File: src/rtl/boot_loader.sv
// Streams a program image into ram256x8 over the MOV/RW/MOC handshake and holds
// the CPU in reset (cpu_clr low) until the whole image has been written.
module boot_loader #(
  parameter int DEPTH       = 256,
  parameter int ADDR_W      = 8,
  parameter int START_ADDR  = 0,
  parameter int MOC_TIMEOUT = 15
) (
  input  logic              CLK,
  input  logic              CLR,
  input  logic              start,
  input  logic [7:0]        data_in,
  input  logic              data_valid,
  input  logic              data_last,
  output logic              data_ready,
  output logic [ADDR_W-1:0] mem_addr,
  output logic [31:0]       mem_wdata,
  output logic              MOV,
  output logic              RW,
  output logic [1:0]        typeData,
  input  logic              MOC,
  output logic              cpu_clr,
  output logic              busy,
  output logic              done,
  output logic              error,
  output logic [ADDR_W:0]   byte_count,
  output logic [2:0]        dbg_state
);

  // Stream side: data_valid/data_in/data_last are consumed on the rising edge
  // where data_valid = 1 and data_ready = 1; data_ready is a registered decode
  // of WAIT_BYTE, so it never depends combinationally on data_valid.
  typedef enum logic [2:0] {
    S_IDLE      = 3'd0,
    S_WAIT_BYTE = 3'd1,
    S_WRITE     = 3'd2,
    S_WAIT_MOC  = 3'd3,
    S_DONE      = 3'd4,
    S_ERROR     = 3'd5
  } state_t;

  localparam int TO_W = (MOC_TIMEOUT > 1) ? $clog2(MOC_TIMEOUT) : 1;
  localparam logic [ADDR_W-1:0] ADDR_START = ADDR_W'(START_ADDR);
  localparam logic [ADDR_W-1:0] ADDR_LAST  = ADDR_W'(DEPTH - 1);
  localparam logic [ADDR_W:0]   CNT_FULL   = (ADDR_W+1)'(DEPTH);
  localparam logic [TO_W-1:0]   TO_LAST    = TO_W'(MOC_TIMEOUT - 1);

  state_t              r_state;
  logic [ADDR_W-1:0]   r_addr;
  logic [31:0]         r_wdata;
  logic                r_mov;
  logic                r_rw;
  logic                r_ready;
  logic                r_cpu_clr;
  logic                r_busy;
  logic                r_done;
  logic                r_error;
  logic                r_last;
  logic [ADDR_W:0]     r_byte_count;
  logic [TO_W-1:0]     r_to_cnt;

  logic [ADDR_W:0]     w_count_inc;
  logic [ADDR_W-1:0]   w_addr_inc;

  assign w_count_inc = r_byte_count + (ADDR_W+1)'(1);
  assign w_addr_inc  = (r_addr == ADDR_LAST) ? '0 : r_addr + ADDR_W'(1);

  always_ff @(posedge CLK or negedge CLR) begin
    if (!CLR) begin
      r_state      <= S_IDLE;
      r_addr       <= ADDR_START;
      r_wdata      <= '0;
      r_mov        <= 1'b0;
      r_rw         <= 1'b1;
      r_ready      <= 1'b0;
      r_cpu_clr    <= 1'b0;
      r_busy       <= 1'b0;
      r_done       <= 1'b0;
      r_error      <= 1'b0;
      r_last       <= 1'b0;
      r_byte_count <= '0;
      r_to_cnt     <= '0;
    end else begin
      case (r_state)
        S_IDLE, S_DONE, S_ERROR: begin
          if (start) begin
            r_state      <= S_WAIT_BYTE;
            r_addr       <= ADDR_START;
            r_byte_count <= '0;
            r_done       <= 1'b0;
            r_error      <= 1'b0;
            r_busy       <= 1'b1;
            r_cpu_clr    <= 1'b0;
            r_ready      <= 1'b1;
          end
        end
        S_WAIT_BYTE: begin
          if (data_valid) begin
            r_wdata <= {data_in, 24'h000000};
            r_last  <= data_last;
            r_ready <= 1'b0;
            r_state <= S_WRITE;
          end
        end
        S_WRITE: begin
          r_mov    <= 1'b1;
          r_rw     <= 1'b0;
          r_to_cnt <= '0;
          r_state  <= S_WAIT_MOC;
        end
        S_WAIT_MOC: begin
          if (MOC) begin
            r_mov        <= 1'b0;
            r_rw         <= 1'b1;
            r_byte_count <= w_count_inc;
            r_addr       <= w_addr_inc;
            if (r_last) begin
              r_state   <= S_DONE;
              r_done    <= 1'b1;
              r_busy    <= 1'b0;
              r_cpu_clr <= 1'b1;
            end else if (w_count_inc == CNT_FULL) begin
              // Image would wrap onto START_ADDR: stop rather than overwrite.
              r_state <= S_ERROR;
              r_error <= 1'b1;
              r_busy  <= 1'b0;
            end else begin
              r_state <= S_WAIT_BYTE;
              r_ready <= 1'b1;
            end
          end else if (r_to_cnt == TO_LAST) begin
            r_mov   <= 1'b0;
            r_rw    <= 1'b1;
            r_state <= S_ERROR;
            r_error <= 1'b1;
            r_busy  <= 1'b0;
          end else begin
            r_to_cnt <= r_to_cnt + TO_W'(1);
          end
        end
        default: r_state <= S_IDLE;
      endcase
    end
  end

  assign data_ready = r_ready;
  assign mem_addr   = r_addr;
  assign mem_wdata  = r_wdata;
  assign MOV        = r_mov;
  assign RW         = r_rw;
  assign typeData   = 2'b00;
  assign cpu_clr    = r_cpu_clr;
  assign busy       = r_busy;
  assign done       = r_done;
  assign error      = r_error;
  assign byte_count = r_byte_count;
  assign dbg_state  = r_state;

endmodule
File: config.mk
export PLATFORM = ihp-sg13g2
export DESIGN_NAME = boot_loader
export DESIGN_NICKNAME = d
export VERILOG_FILES = /design/src/rtl/boot_loader.sv
export SDC_FILE = /design/constraint.sdc
export NUM_CORES = 1
export LEC_CHECK = 0
export BUFFER_PORTS_ARGS = -buffer_cell sg13g2_buf_2
export CORE_UTILIZATION = 55
export DETAILED_ROUTE_END_ITERATION = 12
export GPL_ROUTABILITY_DRIVEN = 0
export PLACE_DENSITY = 0.87
export SYNTH_ARGS = -nofsm -noshare
export SYNTH_HDL_FRONTEND = slang
export SYNTH_SLANG_ARGS = --single-unit
File: constraint.sdc
create_clock -name CLK -period 3.2 [get_ports CLK]
set_clock_uncertainty 0.1 [all_clocks]
set_input_delay 0.64 -clock CLK [delete_from_list [all_inputs] [get_ports CLK]]
set_output_delay 0.64 -clock CLK [all_outputs]
set_load 0.02 [all_outputs]
==> results.md <==
- The largest area contributor in the synthesized netlist is dfrbpq_1.
- The portion of the clock cycle consumed by the worst path in the final layout is 45.9%.
- The routed length per instance is 23.3 um.
- The clock sink count is 39.
- Setup slack on the critical path of the routed design comes to 1730 ps.
- No sink is reached through more buffers than the 2 on the longest clock path.
- Row generation in the floorplan step produced 21 rows.
- The number of top-level pins is 75.
- Data on the critical path is required at its endpoint by 3150 ps.
- At the pin with the least slew margin, the transition time is roughly 290 ps.
- The final hold violation count is 0.
- The total number of nets in the final design is 290.
- For this run, the number of Yosys warnings is 1.
- The cell with the biggest individual delay on the critical path is buf_1.
- The top-area cell type share of the netlist area is 53.0%.
- The tightest slew margin relative to the limit is between 80% and 90%.
- In this run, CTS created clock tree buffers numbering 9.
- After synthesis, flip-flops and latches occupy 53.0% of the total area.
- The number of antenna violations at the first check in global routing was 0.
- The routed length on Metal4 is about 110 um.
- The first global-routing pass estimated 10.2 mm of wire.
- In this run the clock root is driven by a buf_4.
- The biggest cell delay along the critical path is 260 ps.
- The number of synthesized register bits is 39.
- STA classifies the critical path startpoint as an input port.
- The worst hold path belongs to the class reg2reg.
- The clock-pin transition on the worst setup and hold timing paths is approximately 40 ps.
- The routed layout has 1490 vias.
- After detailed routing, the wire length on Metal2 is 3.58 mm.
- The max-fanout violation count came to 0.
- For the final routed database, the setup TNS stands at 0 ps.
- Setup repair after global routing left no endpoint under its margin.
- The share of layout cells above drive strength 1 is roughly 21%.
- The signal on the critical path passes through buf_2, buf_1, buf_1, buf_1.
- The worst register-to-register path ends at mem_wdata[28]$_DFFE_PN0P_.
- In the routed layout, each cell is associated on average with a via count of 5.42.
- The worst setup path is of the in2async kind.
- The number of cells on the worst hold path is 2.
- After global routing the overflow that remains totals 0.
- The iteration count of the initial detailed-routing pass is 4.
- The critical register-to-register path startpoint is dbg_state[1]$_DFFE_PN0P_.
- The power per standard cell area is approximately 420 nW/um^2.
- The sum of routed wire length over all layers is 6.41 mm.
- The gate count of the mapped netlist is 213.
- The capture endpoint of the worst hold path is error$_DFFE_PN0P_.
- The die boundary width is 116 um.
- For the worst-skew pair, the clock arrives at the later sink with an insertion delay of 220 ps.
- The worst path in the final design needs a cycle of between 1000 and 1500 ps, including I/O delays and setup.
- For the worst setup path, the data arrival time is 1420 ps.
- The cell type with the highest occurrence count on the critical path is buf_1.
- Entering global routing, the biggest net connects 9 pins.
- The number of buffers and inverters on the critical path is 4.
- The TritonCTS clock tree is done.
- The worst-case reg-to-reg path depth is 5.
- The count of cell instances traversed by the critical path is 4.
- The detail route stage leaves a number of antenna-violating nets equal to 0.
- The count of cell types in the netlist is 27.
- At the placement stage, the worst setup path has a slack of ~1500 ps.
- The worst-case IR drop observed on VDD is 3.22 mV.
- The origin of the worst min-delay path is error$_DFFE_PN0P_.
- The cell leakage power is 160 nW.
- Leaving out fill and tap cells, the most frequent cell in the layout is buf_2.
- In this run the mean area of a mapped cell was 16.9 um^2.
- The flow ran to the end, and the final reports show no timing, DRC or antenna violations.
- The worst setup path is captured at an asynchronous set/reset pin.
- The detailed placement HPWL is 5.11 mm.
- The number of global-route vias before repair is approximately 1600.
- The H-tree generated during clock tree synthesis spans 3 levels.
- By area the synthesized netlist is led by dfrbpq_1, mux2_1, buf_1.
- Once the floorplan was initialized, standard cells occupied 56.3% of the core.
- Once placement finished, the instance area stood at 4050 um^2.
- The region available for standard cell placement spans 6400 um^2.
- The area enclosed by the die boundary is 13400 um^2.
- The height of the chip is 116 um.
- The initial detailed-routing violation count is between 90 and 100.
- The number of filler instances in the final layout is between 300 and 400.
- The repair_antennas step left the layout with diodes totalling 0.
- The number of max-cap violations is 0.
- The max-slew violation count is 0.
- The top cell types in the final layout, fill and taps aside, are buf_2, dfrbpq_1, tielo.
- The tapcell count is 0.
- Global routing used 6.81% of the available tracks.
- The critical path's top delay family is buffers and inverters.
- The final setup violation count is 0.
- Summing all non-filler instances in the final layout gives an area of 4180 um^2.
- The fmax is 681 MHz.
- The total power after layout is 1.74 mW.
- The count of buffers added by post-CTS timing repair for setup is 0.
- The peak fanout along the critical path is 8.
- The area growth from synthesis to layout is 16.2%.
- At the end of the flow the core is filled with cells to 65.4%.
- The number of instances resized during post-cts repair is 0.
- For this run, design rule violations remaining after detail routing come to 0.
- The summed instance area of the synthesized netlist is 3600 um^2.
- After clock tree synthesis, the flow added hold-fix buffers numbering 0.
- The register-to-register setup slack is 1790 ps.
- The count of input and output buffers is 48.
- Detailed routing placed a total of 2.72 mm of wire on Metal3.
flip-flops by register name, summed over array words and instances, names as in the netlist:
register,cells
error,1
r_to_cnt,4
r_last,1
byte_count,9
data_ready,1
mem_wdata,8
MOV,1
RW,1
done,1
dbg_state,3
mem_addr,8
busy,1
through the flow:
step / hold WS (ps) / std cells
finish: 195 / 275
global route: 212 / 275
CTS: 202 / 275
detailed placement: 190 / 265
global placement: 176 / 265
floorplan: 191 / 238
how the worst max path moves through the flow:
stage	start	endpoint	slack, ps
after floorplan	MOC	mem_addr[7]$_DFFE_PN0P_	1750
after global placement	CLR	mem_addr[3]$_DFFE_PN0P_	1520
after detailed placement	CLR	mem_addr[3]$_DFFE_PN0P_	1500
after CTS	CLR	busy$_DFFE_PN0P_	1730
after global routing	start	mem_addr[1]$_DFFE_PN0P_	1660
final	CLR	busy$_DFFE_PN0P_	1730
worst register-to-register path: cells and delay by family, from the launching register on:
kind / cells / stage delay [ps]
multiplexers: 1 / 220
AND/OR/NAND/NOR: 2 / 340
flip-flops: 1 / 220
buffers and inverters: 2 / 410
final cells by class:
type	instances	area, um^2	area share (%)
inverter	14	76.2	1.82
clock buffer	9	131	3.12
sequential	39	1910	45.7
tie	26	189	4.51
timing repair buffer	61	530	12.7
multi-input combinational	125	1340	32.1
clock inverter	1	5.44	0.130
where the power goes:
part	switching [mW]	internal, mW
Sequential	0.0920	0.904
Clock	0.106	0.104
Combinational	0.305	0.226
cell families (layout without fill, tap and decap cells):
| kind of cell | Yosys count | count (layout) | share of synthesized area [%] |
|---|---|---|---|
| AO/OA/AOI/OAI | 31 | 31 | 8.61 |
| XOR/XNOR | 7 | 7 | 2.82 |
| buffers and inverters | 48 | 85 | 9.47 |
| flip-flops | 39 | 39 | 53.0 |
| multiplexers | 15 | 15 | 7.56 |
| other | 1 | 26 | 0.202 |
| AND/OR/NAND/NOR | 72 | 72 | 18.3 |
routing by layer:
layer / global-route usage (%) / vias up / share of wire (%)
Metal5: 0 / - / 0
Metal4: 0.105 / 0 / 1.8
Metal1: - / 823 / -
Metal2: 18.2 / 640 / 56
Metal3: 10.1 / 27 / 42
cells in the mapped netlist:
| master | instances |
|---|---|
| dfrbpq_1 | 39 |
| buf_1 | 30 |
| nor2_1 | 18 |
| mux2_1 | 15 |
| inv_1 | 14 |
| o21ai_1 | 14 |
| nand2_1 | 13 |
| a21oi_1 | 10 |
| nor3_1 | 8 |
| nand4_1 | 6 |
| xnor2_1 | 6 |
| a21o_1 | 5 |
| nand2b_1 | 5 |
| nand3_1 | 5 |
| and2_1 | 3 |
| or2_1 | 3 |
| or4_1 | 3 |
| a221oi_1 | 2 |
| buf_2 | 2 |
| buf_4 | 2 |
| nand3b_1 | 2 |
| nor2b_1 | 2 |
| or3_1 | 2 |
| nor3_2 | 1 |
| nor4_2 | 1 |
| tielo | 1 |
| xor2_1 | 1 |
(Power assumes the default switching activity.)
